<file path="config.mk">
export PLATFORM = asap7
export DESIGN_NAME = boreal_digest_engine
export DESIGN_NICKNAME = d
export VERILOG_FILES = /design/src/rtl/boreal_digest_engine.sv
export SDC_FILE = /design/constraint.sdc
export NUM_CORES = 1
export LEC_CHECK = 0
export ABC_CLOCK_PERIOD_IN_PS = 1865
export BUFFER_PORTS_ARGS = -buffer_cell BUFx3_ASAP7_75t_R
export CAP_MARGIN = 20
export CORE_ASPECT_RATIO = 1.25
export CORE_MARGIN = 1
export CORE_UTILIZATION = 50
export CORNER = WC
export CTS_CLUSTER_SIZE = 28
export DETAILED_ROUTE_END_ITERATION = 10
export MAX_ROUTING_LAYER = M5
export PLACE_DENSITY = 0.82
export SYNTH_ARGS = -nofsm -noshare
export SYNTH_HDL_FRONTEND = slang
export SYNTH_SLANG_ARGS = --single-unit
</file>
<file path="constraint.sdc">
# times in ps, capacitances in fF
create_clock -name clk -period 1865 [get_ports clk]
set_input_delay 373 -clock clk [delete_from_list [all_inputs] [get_ports clk]]
set_output_delay 373 -clock clk [all_outputs]
set_load 0.5 [all_outputs]
</file>
<file path="src/rtl/boreal_digest_engine.sv">
`default_nettype none
// ============================================================================
// Module      : boreal_digest_engine
// Description : Multi-cycle 32-bit running digest for the boot-ROM hash
//               interface. Each accepted word is mixed into the digest over
//               ROUNDS cycles, one round per cycle. The engine reports
//               readiness with a registered handshake and keeps a sticky
//               protocol-error flag.
// Ports       : clk        - single clock; state updates on the rising edge
//               rst        - asynchronous active-high reset
//               start      - pulse; reloads the digest with IV, clears count/err
//               update     - pulse; absorb data_in when ready
//               data_in    - word to absorb (sampled only on accepted update)
//               hash_out   - registered digest
//               ready      - registered; high when an update can be accepted
//               word_count - words absorbed since the last start (wraps)
//               err        - sticky protocol-error flag
// Revision    : 1.0 - initial release
// ============================================================================
module boreal_digest_engine #(
    parameter int unsigned ROUNDS = 4,
    parameter logic [31:0] IV     = 32'h6A09E667,
    parameter logic [31:0] KBASE  = 32'h9E3779B9
) (
    input  logic        clk,
    input  logic        rst,
    input  logic        start,
    input  logic        update,
    input  logic [31:0] data_in,
    output logic [31:0] hash_out,
    output logic        ready,
    output logic [15:0] word_count,
    output logic        err
);

    localparam logic [1:0] c_st_uninit = 2'd0;
    localparam logic [1:0] c_st_ready  = 2'd1;
    localparam logic [1:0] c_st_busy   = 2'd2;

    logic [1:0]  r_state;
    logic [31:0] r_hash;     // published digest
    logic [31:0] r_h;        // working digest while a word is in flight
    logic [31:0] r_w;        // latched input word
    logic [3:0]  r_round;    // current round index, 0..ROUNDS-1
    logic        r_ready;
    logic [15:0] r_count;
    logic        r_err;

    logic [31:0] w_k;
    logic [31:0] w_t;
    logic [31:0] w_h_next;
    logic        w_last;

    // One mixing round: t = (H ^ W) + K_r, H' = rotl(t,5) ^ (t >> 3)
    assign w_k      = KBASE + {28'd0, r_round};
    assign w_t      = (r_h ^ r_w) + w_k;
    assign w_h_next = {w_t[26:0], w_t[31:27]} ^ (w_t >> 3);
    assign w_last   = (r_round == 4'(ROUNDS - 1));

    always_ff @(posedge clk or posedge rst) begin
        if (rst) begin
            r_state <= c_st_uninit;
            r_hash  <= 32'd0;
            r_h     <= 32'd0;
            r_w     <= 32'd0;
            r_round <= 4'd0;
            r_ready <= 1'b0;
            r_count <= 16'd0;
            r_err   <= 1'b0;
        end else if (start) begin
            // start has priority in every state: any word in flight is
            // discarded and a coincident update is silently dropped.
            r_state <= c_st_ready;
            r_hash  <= IV;
            r_h     <= IV;
            r_round <= 4'd0;
            r_ready <= 1'b1;
            r_count <= 16'd0;
            r_err   <= 1'b0;
        end else begin
            case (r_state)
                c_st_uninit: begin
                    if (update) begin
                        r_err <= 1'b1;
                    end
                end
                c_st_ready: begin
                    if (update) begin
                        r_w     <= data_in;
                        r_h     <= r_hash;
                        r_round <= 4'd0;
                        r_ready <= 1'b0;
                        r_state <= c_st_busy;
                    end
                end
                c_st_busy: begin
                    // An update here is a protocol error; the word in
                    // flight continues untouched.
                    if (update) begin
                        r_err <= 1'b1;
                    end
                    r_h <= w_h_next;
                    if (w_last) begin
                        r_hash  <= w_h_next;
                        r_count <= r_count + 16'd1;
                        r_ready <= 1'b1;
                        r_state <= c_st_ready;
                    end else begin
                        r_round <= r_round + 4'd1;
                    end
                end
                default: begin
                    r_state <= c_st_uninit;
                    r_ready <= 1'b0;
                end
            endcase
        end
    end

    assign hash_out   = r_hash;
    assign ready      = r_ready;
    assign word_count = r_count;
    assign err        = r_err;

endmodule
`default_nettype wire

</file>
== Word level (Yosys, flattened, before mapping) ==
Index checks and enable logic that the tools add are counted.
Word-level totals
  register bits after elaboration: 120
  bits in latches: 0
  bits in writable memories: 0
  bits in read-only memories: 0
  bits of input ports: 36
  output and inout bits: 50
  word-level logic and storage cells: 59
  memories kept: 0
Cells by class
  add/subtract/negate cells: 4
  multipliers: 0
  div/mod/pow operators: 0
  $lt $le $gt $ge: 0
  eq/ne operators: 7
  shifts and indexed selects: 0
  multiplexer cells: 24
  bitwise gates (word level): 3
  reductions and logical operators: 13
Operator list (count)
  2-to-1 mux 32 bit: 5
  one-hot mux 32 bit (2 select lines): 1
  2-to-1 mux 16 bit: 3
  adder 32 bit: 1
  adder 32 x 4 -> 32 bit (first input constant): 1
  XOR 32 x 29 -> 32 bit: 1
  XOR 32 bit: 1
  adder 16 x 1 -> 16 bit (second input constant): 1
  2-to-1 mux 4 bit: 3
  inequality test 3 bit (second input constant): 3
  AND reduction 3 bit: 3
  one-hot mux 4 bit (2 select lines): 1
  nonzero test 2 bit: 4
  2-to-1 mux 1 bit: 6
  2-to-1 mux 2 bit: 3
  one-hot mux 2 bit (3 select lines): 1
  AND reduction 2 bit: 3
  adder 4 x 1 -> 4 bit (second input constant): 1
  equality test 4 x 2 -> 1 bit (second input constant): 1
  one-hot mux 1 bit (3 select lines): 1
  nonzero test 3 bit: 1
  equality test 2 x 1 -> 1 bit (second input constant): 1
  equality test 2 bit (second input constant): 1
  logical NOT 2 bit: 1
  3 further kinds: 3

== Logic depth before layout (Yosys ltp) ==
Gate-level depths: netlist (run 1).
  depth after elaboration: 6
  gate-level depth with buffers: 12
  gate-level depth less buffers: 12

== Least setup slack after synthesis (run 1) ==
OpenSTA, ideal clock, no wires.
  kind: input -> register
  start: in start
  end: reg r_hash[0] (netlist: hash_out[0])
  library setup time: 39.9 ps
  arrival: 686.1 ps
  data required time: 1825.1 ps
  setup slack: 1138.9 ps
  stages on the path: 8
  path buffers: 4
  cell sequence: BUFx2 INVx1 AND3x1 BUFx2 AND2x2 BUFx2 BUFx2 AOI22x1
Between the ends
  cells in the longest elaborated chain, start to end: 2
  elaborated cells on any way between the ends: 4
  those cells by class: mux: 1; reduce/logical: 3
Ends and longest elaborated chain
  start, declared: line 27  | input logic start,
  nonzero test 2 bit (no line)
  AND reduction 2 bit (no line)
  end signal, assigned: line 104  | r_hash <= w_h_next;
  end, declared: line 41  | logic [31:0] r_hash;
Several ways; a longest one is shown, not always the timed one.
A chain may end at the register's enable or synchronous reset.

== Worst setup path after layout (run 1) ==
  start: in start
  end: reg r_count[4] (netlist: word_count[4])
Between the ends
  cells in the longest elaborated chain, start to end: 2
  elaborated cells on any way between the ends: 4
  those cells by class: mux: 1; reduce/logical: 3
Ends and longest elaborated chain
  nonzero test 2 bit (no line)
  AND reduction 2 bit (no line)
  end signal, assigned: line 105  | r_count <= r_count + 16'd1;
  end, declared: line 46  | logic [15:0] r_count;
Several ways; a longest one is shown, not always the timed one.

==> results of run 1 <==
-- how the worst min path moves through the flow --
stage                        startpoint                       end  slack (ps)  cells past startpoint
6_report       hash_out[25]$_DFFE_PP0P_  hash_out[25]$_DFFE_PP0P_          84                      1
5_1_grt              r_h[0]$_DFFE_PP0P_        r_h[0]$_DFFE_PP0P_          87                      1
4_1_cts        hash_out[25]$_DFFE_PP0P_  hash_out[25]$_DFFE_PP0P_          85                      1
3_5_place_dp   hash_out[25]$_DFFE_PP0P_  hash_out[25]$_DFFE_PP0P_          84                      1
3_3_place_gp   hash_out[25]$_DFFE_PP0P_  hash_out[25]$_DFFE_PP0P_          83                      1
2_1_floorplan   hash_out[1]$_DFFE_PP0P_   hash_out[1]$_DFFE_PP0P_          80                      1
-- synth_stat cells, types with 12 or more instances --
library cell and instances:
OR4x1 13, BUFx2 42, INVx1 62, XOR2x2 36
DFFASRHQNx1 119, AO21x1 61, OA21x2 77, AO32x1 12
OAI21x1 28, OAI22x1 15, NAND2x1 57, AOI21x1 22
OR3x1 34, AND3x1 22, AOI22x1 21, OA211x2 16
AND2x2 18, XNOR2x2 98
-- final cells by class --
class                      instances  area, um^2  area share
inverter                          62       2.756     0.01976
tie                              119       5.205     0.03732
tap                              128       3.732     0.02676
clock inverter                    10      0.8456    0.006063
sequential                       119       45.11      0.3234
clock buffer                      21       4.024     0.02885
timing repair buffer              91       7.917     0.05676
multi-input combinational        591       69.88      0.5010
-- registers in the layout, summed over array words and instances (netlist names) --
name,count
word_count,16
r_w,32
r_state,2
r_round,4
hash_out,32
r_h,32
err,1
-- worst max-delay path: stages --
cell and delay (ps):
BUFx3 32, INVx1 67, AND3x1 56, BUFx2 97, AND2x2 125, AO21x1 54, OA21x2 32
-- cell families (layout without fill, tap and decap cells) --
group	count (synthesis)	after routing	share of synthesized area
AOI/OAI and AO/OA	269	269	0.2549
and+or+nand+nor	184	184	0.1404
xor gates and xnor gates	135	135	0.1793
DFF	119	119	0.3734
buffers and inverters	104	184	0.04779
adders and majority gates	3	3	0.003862
other	1	119	0.0003621
-- power breakdown --
group          total (W)  switching (W)  internal (W)
logic           0.000180      0.0000864     0.0000924
clock network  0.0000628      0.0000258     0.0000369
registers      0.0000615     0.00000743     0.0000538
-- through the flow --
step	area (um^2)	cells	hold slack [ps]	util	total power (W)
floorplan	126.0	933	80.21	-	0.0002173
global placement	134.6	1110	82.94	0.5635	0.0002387
detailed placement	134.6	1110	84.22	0.5635	0.0002392
CTS	139.5	1141	84.79	0.5839	0.0003026
global route	139.5	1141	87.48	0.5839	0.0003117
finish	139.5	1141	83.83	0.5839	0.0003041
-- routing by layer --
| metal | global-route usage | routed length (um) |
|---|---|---|
| M7 | - | 0 |
| M2 | 0.2324 | 889 |
| M4 | 0.02243 | 230 |
| M6 | - | 0 |
| M5 | 0.02983 | 90 |
| M3 | 0.2325 | 1430 |
==> out/qor.csv, run 1 <==
metric,value,unit
dpl hpwl,2009,um
final hold viol count,0,
CP Capture Type,register,
Synth cell types,38,
total gr overflow,0,
Pwr Density,2180,nW/um^2
Critical path origin,start,
first-pass GRT wire length,4094,um
outcome,finished clean,
fraction of layout cells with a size suffix above 1,0.3830,
r2r setup slk,1177,ps
Post-route DRC,0,
root buf cell,BUFx4,
post-route ant nets,0,
synth top area cells,"DFFASRHQNx1, XNOR2x2, OA21x2",
vias in the first global route,7788,
final worst-path cycle share,0.4068,
Worst Path Arrival,844,ps
Required @ worst endpoint,1951,ps
post-synth top area share,0.3734,
"flops & latches, synth",119,
Syn Area/Cell,0.1482,um^2
Max clock buf depth,2,
CTS buffer count,17,
main flop type after synthesis,DFFASRHQNx1,
Port-buffer cells,85,
crit path time final,758.6,ps
all-layer global routing usage,0.1388,
reg-to-reg critical path endpoint,r_h[26]$_DFFE_PP0P_,
R2R cell count,12,
diode count,0,
Clock Latency Late Sink,126,ps
nets,1038,
fill count,1202,
pre-CTS setup slack,993.6,ps
cell taking the most area after synthesis,DFFASRHQNx1,
Area Growth Syn to Fin,15.45,%
postcts setup bufs,0,
Worst Hold Class,register to register,
CP Capture Point,word_count[4]$_DFFE_PP0P_,
Rel. slew slack,0.2022,
Post-CTS Resized,0,
maxcap violations,0,
Final setup viols,0,
clock slew at reported path FFs,22,ps
fraction of registers with async set or reset after synthesis,1.000,
First DRT Iteration DRCs,220,
maximum vdd drop,1028,uV
Yosys warning count,1,
Fin Setup TNS,0,ps
register area share after synthesis,0.3734,
WS Path Type,primary input to register,
RSZ-0062 raised after global routing,false,
reg2reg start,r_h[1]$_DFFE_PP0P_,
gpl congestion,0.6361,
drt total wl,2641,um
DR vias,8589,
LEAKAGE,1410,nW
die area,308.2,um^2
Setup Skew,8.066,ps
Initial Util,0.5057,
H-tree levels,4,
DR pass1 iterations,4,
I/O Pins,86,
pin count of the biggest net entering global routing,76,
via/cell ratio,7.528,
clk sink count,119,
setup ws final,1106,ps
CP max FO,28,
Avg WL per Cell,2.315,um
Die W,15.90,um
synthesized area,120.8,um^2
die span in y,19.38,um
crit start category,primary input,
most frequent cells in the layout,"DFFASRHQNx1, TIEHIx1, XNOR2x2",
row count,64,
Core Region,238.9,um^2
cts hold-fix bufs,0,
Worst Tran Pin Value,255.3,ps
FMAX,1318,MHz
Max Slew Vio Count,0,
Synth Instances,815,
CTS tree,done,
Power figures use the tool's default switching activity.
==> run 2: changes to the inputs <==
ABC_AREA = 1   (was default)
ABC_CLOCK_PERIOD_IN_PS = 626   (was 1865)
PLACE_DENSITY = 0.84   (was 0.82)
clock period = 626 ps   (was 1865 ps; I/O delays follow)
==> out/qor.csv, run 2 <==
metric,value,unit,change
Die W,16.46,um,was 15.90 um
Rel. slew slack,0.3889,,was 0.2022
Required @ worst endpoint,718,ps,was 1951 ps
maximum vdd drop,2595,uV,was 1028 uV
I/O Pins,86,,unchanged
final hold viol count,0,,unchanged
all-layer global routing usage,0.1449,,was 0.1388
H-tree levels,4,,unchanged
Fin Setup TNS,0,ps,unchanged
total gr overflow,0,,unchanged
Synth cell types,42,,was 38
Initial Util,0.5084,,was 0.5057
fraction of layout cells with a size suffix above 1,0.3044,,was 0.3830
First DRT Iteration DRCs,197,,was 220
Max clock buf depth,2,,unchanged
crit path time final,623.0,ps,
Worst Path Arrival,715,ps,was 844 ps
outcome,finished clean,,unchanged
r2r setup slk,3,ps,was 1177 ps
die span in y,20.07,um,was 19.38 um
Clock Latency Late Sink,126,ps,about the same
Area Growth Syn to Fin,18.60,%,was 15.45%
"most common cell after layout, fill and taps aside",INVx1,,
drt total wl,2955,um,was 2641 um
DR pass1 iterations,3,,was 4
cts hold-fix bufs,0,,unchanged
vias in the first global route,8890,,was 7788
WS Path Type,register to register,,was primary input to register
Worst Tran Pin Value,195.6,ps,was 255.3 ps
first-pass GRT wire length,4622,um,was 4094 um
row count,66,,was 64
Synth Instances,984,,was 815
main flop type after synthesis,DFFASRHQNx1,,unchanged
diode count,0,,unchanged
gpl congestion,0.6977,,was 0.6361
Syn Area/Cell,0.1327,um^2,was 0.1482 um^2
Worst Hold Class,primary input to async pin,,was register to register
synthesized area,130.6,um^2,was 120.8 um^2
fraction of registers with async set or reset after synthesis,1.000,,unchanged
top-count cell post-synth,INVx1,,was DFFASRHQNx1
Port-buffer cells,85,,unchanged
CP max FO,5,,was 28
DR vias,9537,,was 8589
CP Capture Type,register,,unchanged
Core Region,256.9,um^2,was 238.9 um^2
cell taking the most area after synthesis,DFFASRHQNx1,,unchanged
DP Area,147.8,um^2,was 134.6 um^2
nets,1270,,was 1038
most frequent cells in the layout,"INVx1, DFFASRHQNx1, TIEHIx1",,"was DFFASRHQNx1, TIEHIx1, XNOR2x2"
final worst-path cycle share,0.9953,,
Avg WL per Cell,2.146,um,was 2.315 um
FMAX,1605,MHz,
Inst Count DP,1326,,was 1110
register area share after synthesis,0.3454,,was 0.3734
"top cells by count, synth","INVx1, DFFASRHQNx1, NOR2x1",,"was DFFASRHQNx1, XNOR2x2, OA21x2"
maxcap violations,0,,unchanged
wire length on M3,1591,um,was 1430 um
reg-to-reg critical path endpoint,r_h[12]$_DFFE_PP0P_,,was r_h[26]$_DFFE_PP0P_
Post-Layout Inst Area,154.9,um^2,was 139.5 um^2
crit start category,register,,was primary input
synth top area cells,"DFFASRHQNx1, XOR2x2, NOR2x1",,"was DFFASRHQNx1, XNOR2x2, OA21x2"
die area,330.3,um^2,was 308.2 um^2
pin count of the biggest net entering global routing,55,,was 76
Setup Skew,8.035,ps,was 8.066 ps
reg2reg start,r_h[1]$_DFFE_PP0P_,,unchanged
clk sink count,119,,unchanged
post-synth top area share,0.3454,,was 0.3734
Max Slew Vio Count,0,,unchanged
Min Hold Slack,26.31,ps,was 83.83 ps
Pwr Density,6858,nW/um^2,was 2180 nW/um^2
"flops & latches, synth",119,,unchanged
R2R cell count,13,,was 12
M2 Routed Length,1004,um,was 889 um
M4 WL,273,um,was 230 um
post-route ant nets,0,,unchanged
CTS buffer count,17,,unchanged
Final setup viols,0,,unchanged
Layout Cells excl Fill,1377,,was 1141
root buf cell,BUFx4,,unchanged
via/cell ratio,6.926,,was 7.528
Yosys warning count,1,,unchanged
dpl hpwl,2303,um,was 2009 um
CTS tree,done,,unchanged
Post-route DRC,0,,unchanged
RSZ-0062 raised after global routing,true,,was false
clock slew at reported path FFs,21,ps,was 22 ps
LEAKAGE,1576,nW,was 1410 nW
[run 2: cell types whose count changed after synthesis, moves of 15 or more]
cell,delta
OR3x1,-17
AO21x1,+24
INVx1,+75
NAND2x1,+28
NOR2x1,+92
XNOR2x2,-81
AND2x2,+16
OAI21x1,+35
AOI21x1,+29
NAND3x1,+15
XOR2x2,+45
OA21x2,-53
[run 2: per-stage QoR]
step | power (W) | utilization | setup WS [ps]
2_1_floorplan | 0.0007579 | - | -4.799
4_1_cts | 0.001043 | 0.5970 | 0.8951
5_1_grt | 0.001096 | 0.6029 | -21.36
3_5_place_dp | 0.0008499 | 0.5754 | -6.410
6_report | 0.001062 | 0.6029 | 2.971
3_3_place_gp | 0.0008451 | 0.5754 | 2.089
[run 2: timing repair]
item	4_1_cts	5_1_grt
endpoints found under the setup margin	8	48
pin swaps	10	32
gates resized for setup	2	10
setup buffers	6	14
cloned	0	0
hold endpoints to repair	0	0
[run 2: power by group]
group | internal, W | total, W | switching (W)
Combinational | 0.000302 | 0.000696 | 0.000393
Clock | 0.000115 | 0.000187 | 0.0000721
Sequential | 0.000158 | 0.000180 | 0.0000209
Total | 0.000575 | 0.00106 | 0.000486
[run 2: cell type report]
type / count / area (um^2)
Clock inverter: 6 / 0.4811
Multi-Input combinational cell: 681 / 76.66
Tap cell: 132 / 3.849
Sequential cell: 119 / 45.11
Fill cell: 1255 / 102.0
Tie cell: 119 / 5.205
Timing Repair Buffer: 149 / 12.54
Clock buffer: 25 / 4.418
Inverter: 146 / 6.648
[run 2: cell families (layout without fill, tap and decap cells)]
kind of cell | after synthesis | in the layout | synth area share
compound gates | 265 | 265 | 0.2220
flops | 119 | 119 | 0.3454
other cells | 1 | 119 | 0.0003349
xor+xnor | 108 | 108 | 0.1337
fa+ha+maj | 1 | 1 | 0.001563
buf+inv | 183 | 326 | 0.07211
simple gates | 307 | 307 | 0.2249
[run 2: worst max-delay path by stage]
stage	from	endpoint	cells past startpoint
floorplan	r_h[1]$_DFFE_PP0P_	hash_out[28]$_DFFE_PP0P_	13
global placement	r_w[2]$_DFFE_PP0P_	hash_out[23]$_DFFE_PP0P_	13
detailed placement	r_w[2]$_DFFE_PP0P_	hash_out[23]$_DFFE_PP0P_	13
CTS	r_h[1]$_DFFE_PP0P_	r_h[12]$_DFFE_PP0P_	13
global route	r_h[1]$_DFFE_PP0P_	r_h[0]$_DFFE_PP0P_	13
finish	r_h[1]$_DFFE_PP0P_	r_h[12]$_DFFE_PP0P_	13
[run 2: worst max-delay path: stages (launching register included)]
cell and delay, ps:
DFFASRHQNx1 124, XOR2x1 58, NAND2x2 37, NAND3x2 22, FAx1 45, AND3x2 61
NAND3x2 25, NAND2x2 30, NAND2x1 21, NAND2x1 19, XOR2x2 50, XOR2x2 57
NAND2x1 15, AOI21x1 19
[run 2: routing by layer]
| metal | up-vias | GRT usage | part of all wire |
|---|---|---|---|
| M1 | 3535 | - | - |
| M2 | 5314 | 0.2435 | 0.34 |
| M3 | 603 | 0.2409 | 0.54 |
| M4 | 85 | 0.02681 | 0.092 |
| M5 | 0 | 0.02883 | 0.029 |
| M6 | 0 | - | 0 |
| M7 | - | - | 0 |
==> run 3: changes to the inputs <==
PLACE_DENSITY = 0.76   (was 0.84)
SLEW_MARGIN = 20   (was default)
==> out/qor.csv, run 3 (synthesis results as in run 2) <==
metric,value,unit,change
Port-buffer cells,85,,unchanged
dpl hpwl,2317,um,was 2303 um
Setup Skew,9.273,ps,was 8.035 ps
reg2reg start,r_h[2]$_DFFE_PP0P_,,was r_h[1]$_DFFE_PP0P_
CTS tree,done,,unchanged
Final setup viols,0,,unchanged
fraction of layout cells with a size suffix above 1,0.3114,,was 0.3044
maxcap violations,0,,unchanged
Die W,16.46,um,unchanged
vias in the first global route,8885,,was 8890
clk sink count,119,,unchanged
maximum vdd drop,2705,uV,was 2595 uV
via/cell ratio,6.897,,was 6.926
Required @ worst endpoint,711,ps,was 718 ps
FMAX,1608,MHz,was 1605 MHz
Critical path origin,r_h[2]$_DFFE_PP0P_,,was r_h[1]$_DFFE_PP0P_
Layout Cells excl Fill,1391,,was 1377
Post-Layout Inst Area,156.7,um^2,was 154.9 um^2
Area Growth Syn to Fin,19.99,%,was 18.60%
Pwr Density,6907,nW/um^2,was 6858 nW/um^2
die area,330.3,um^2,unchanged
Fin Setup TNS,0,ps,unchanged
crit start category,register,,unchanged
diode count,0,,unchanged
all-layer global routing usage,0.1481,,was 0.1449
RSZ-0062 raised after global routing,true,,unchanged
I/O Pins,86,,unchanged
Inst Count DP,1336,,was 1326
Max clock buf depth,2,,unchanged
pin count of the biggest net entering global routing,66,,was 55
Post-route DRC,0,,unchanged
gpl congestion,0.6425,,was 0.6977
DP Area,148.6,um^2,was 147.8 um^2
Worst Tran Pin Value,184.0,ps,was 195.6 ps
Max Slew Vio Count,0,,unchanged
worst hold path startpoint,data_in[30],,
final hold viol count,0,,unchanged
final worst-path cycle share,0.9935,,was 0.9953
Core Region,256.9,um^2,unchanged
DR pass1 iterations,3,,unchanged
root buf cell,BUFx4,,unchanged
drt total wl,3023,um,was 2955 um
row count,66,,unchanged
crit path time final,621.9,ps,was 623.0 ps
first-pass GRT wire length,4697,um,was 4622 um
Rel. slew slack,0.4250,,was 0.3889
die span in y,20.07,um,unchanged
outcome,finished clean,,unchanged
H-tree levels,4,,unchanged
M3 layer usage reported by global route,0.2421,,was 0.2409
Initial Util,0.5084,,unchanged
busiest grt layer,M2,,unchanged
"most common cell after layout, fill and taps aside",INVx1,,unchanged
Min Hold Slack,26.68,ps,was 26.31 ps
fill count,1376,,was 1255
most frequent cells in the layout,"INVx1, DFFASRHQNx1, TIEHIx1",,unchanged
CP max FO,4,,was 5
clock slew at reported path FFs,24,ps,was 21 ps
CTS buffer count,17,,unchanged
DR vias,9594,,was 9537
post-layout util,0.6100,,was 0.6029
LEAKAGE,1617,nW,was 1576 nW
First DRT Iteration DRCs,178,,was 197
Avg WL per Cell,2.173,um,was 2.146 um
Worst Path Arrival,706,ps,was 715 ps
WS Path Type,register to register,,unchanged
CP Capture Type,register,,unchanged
M4 usage,0.02210,,was 0.02681
Worst Hold Class,primary input to register,,was primary input to async pin
post-route ant nets,0,,unchanged
total gr overflow,0,,unchanged
global-route M2 utilization,0.2600,,was 0.2435
nets,1283,,was 1270
Clock Latency Late Sink,127,ps,was 126 ps
## run 3: cell count changes in the layout (fill, tap and decap cells not counted), sizes merged
cell / previous run / this run
INV: 152 / 154
BUF: 174 / 186
## run 3: per-layer routing
layer / wire (um) / up-vias
M6: 0 / 0
M3: 1607 / 592
M1: - / 3559
M4: 248 / 72
M2: 1083 / 5371
M5: 84 / 0
M7: 0 / -
## run 3: area by class of cell
cell class	instances	area, um^2	share of cell area
Clock buffer	24	4.578	0.02921
Tap cell	132	3.849	0.02456
Clock inverter	8	0.7144	0.004558
Tie cell	119	5.205	0.03321
Inverter	146	6.648	0.04242
Sequential cell	119	45.11	0.2878
Timing Repair Buffer	162	14.06	0.08967
Multi-Input combinational cell	681	76.57	0.4886
## run 3: final timing paths
kind,endpoint,slack (ps),cells past startpoint
max in group asynchronous,r_h[5]$_DFFE_PP0P_,435,5
min in group asynchronous,r_w[1]$_DFFE_PP0P_,27,3
worst min-delay path,r_w[30]$_DFFE_PP0P_,27,2
worst max register to register,hash_out[22]$_DFFE_PP0P_,4,13
worst max-delay path,hash_out[22]$_DFFE_PP0P_,4,13
worst min register to register,hash_out[7]$_DFFE_PP0P_,85,1
## run 3: critical path: stages (launching register included)
cell	delay [ps]
DFFASRHQNx1	115
XOR2x2	71
NAND2x2	16
BUFx3	36
AOI21x1	31
NOR2x2	25
OAI21x1	42
OAI21x1	35
AO21x2	54
NAND2x1	24
OAI21x1	29
BUFx3	38
XOR2x2	41
OAI22x1	20
## run 3: power breakdown
| part | switching [W] | total, W | internal [W] |
|---|---|---|---|
| Combinational | 0.000394 | 0.000703 | 0.000308 |
| Clock | 0.0000781 | 0.000201 | 0.000123 |
| Sequential | 0.0000203 | 0.000179 | 0.000158 |
| Total | 0.000492 | 0.00108 | 0.000589 |
## run 3: repair_timing
action                     4_1_cts  5_1_grt
setup endpoints to repair        7       47
pin swaps                        8       26
hold buffers                     0        1
hold endpoints to repair         0        2
resized for setup                1       11
setup buffers                    4       16
## run 3: through the flow
step           power (W)  setup WS (ps)
3_3_place_gp   0.0008525          7.387
5_1_grt         0.001118         -11.66
6_report        0.001083          4.057
2_1_floorplan  0.0007579         -4.799
3_5_place_dp   0.0008560         0.5634
4_1_cts         0.001062         -2.356
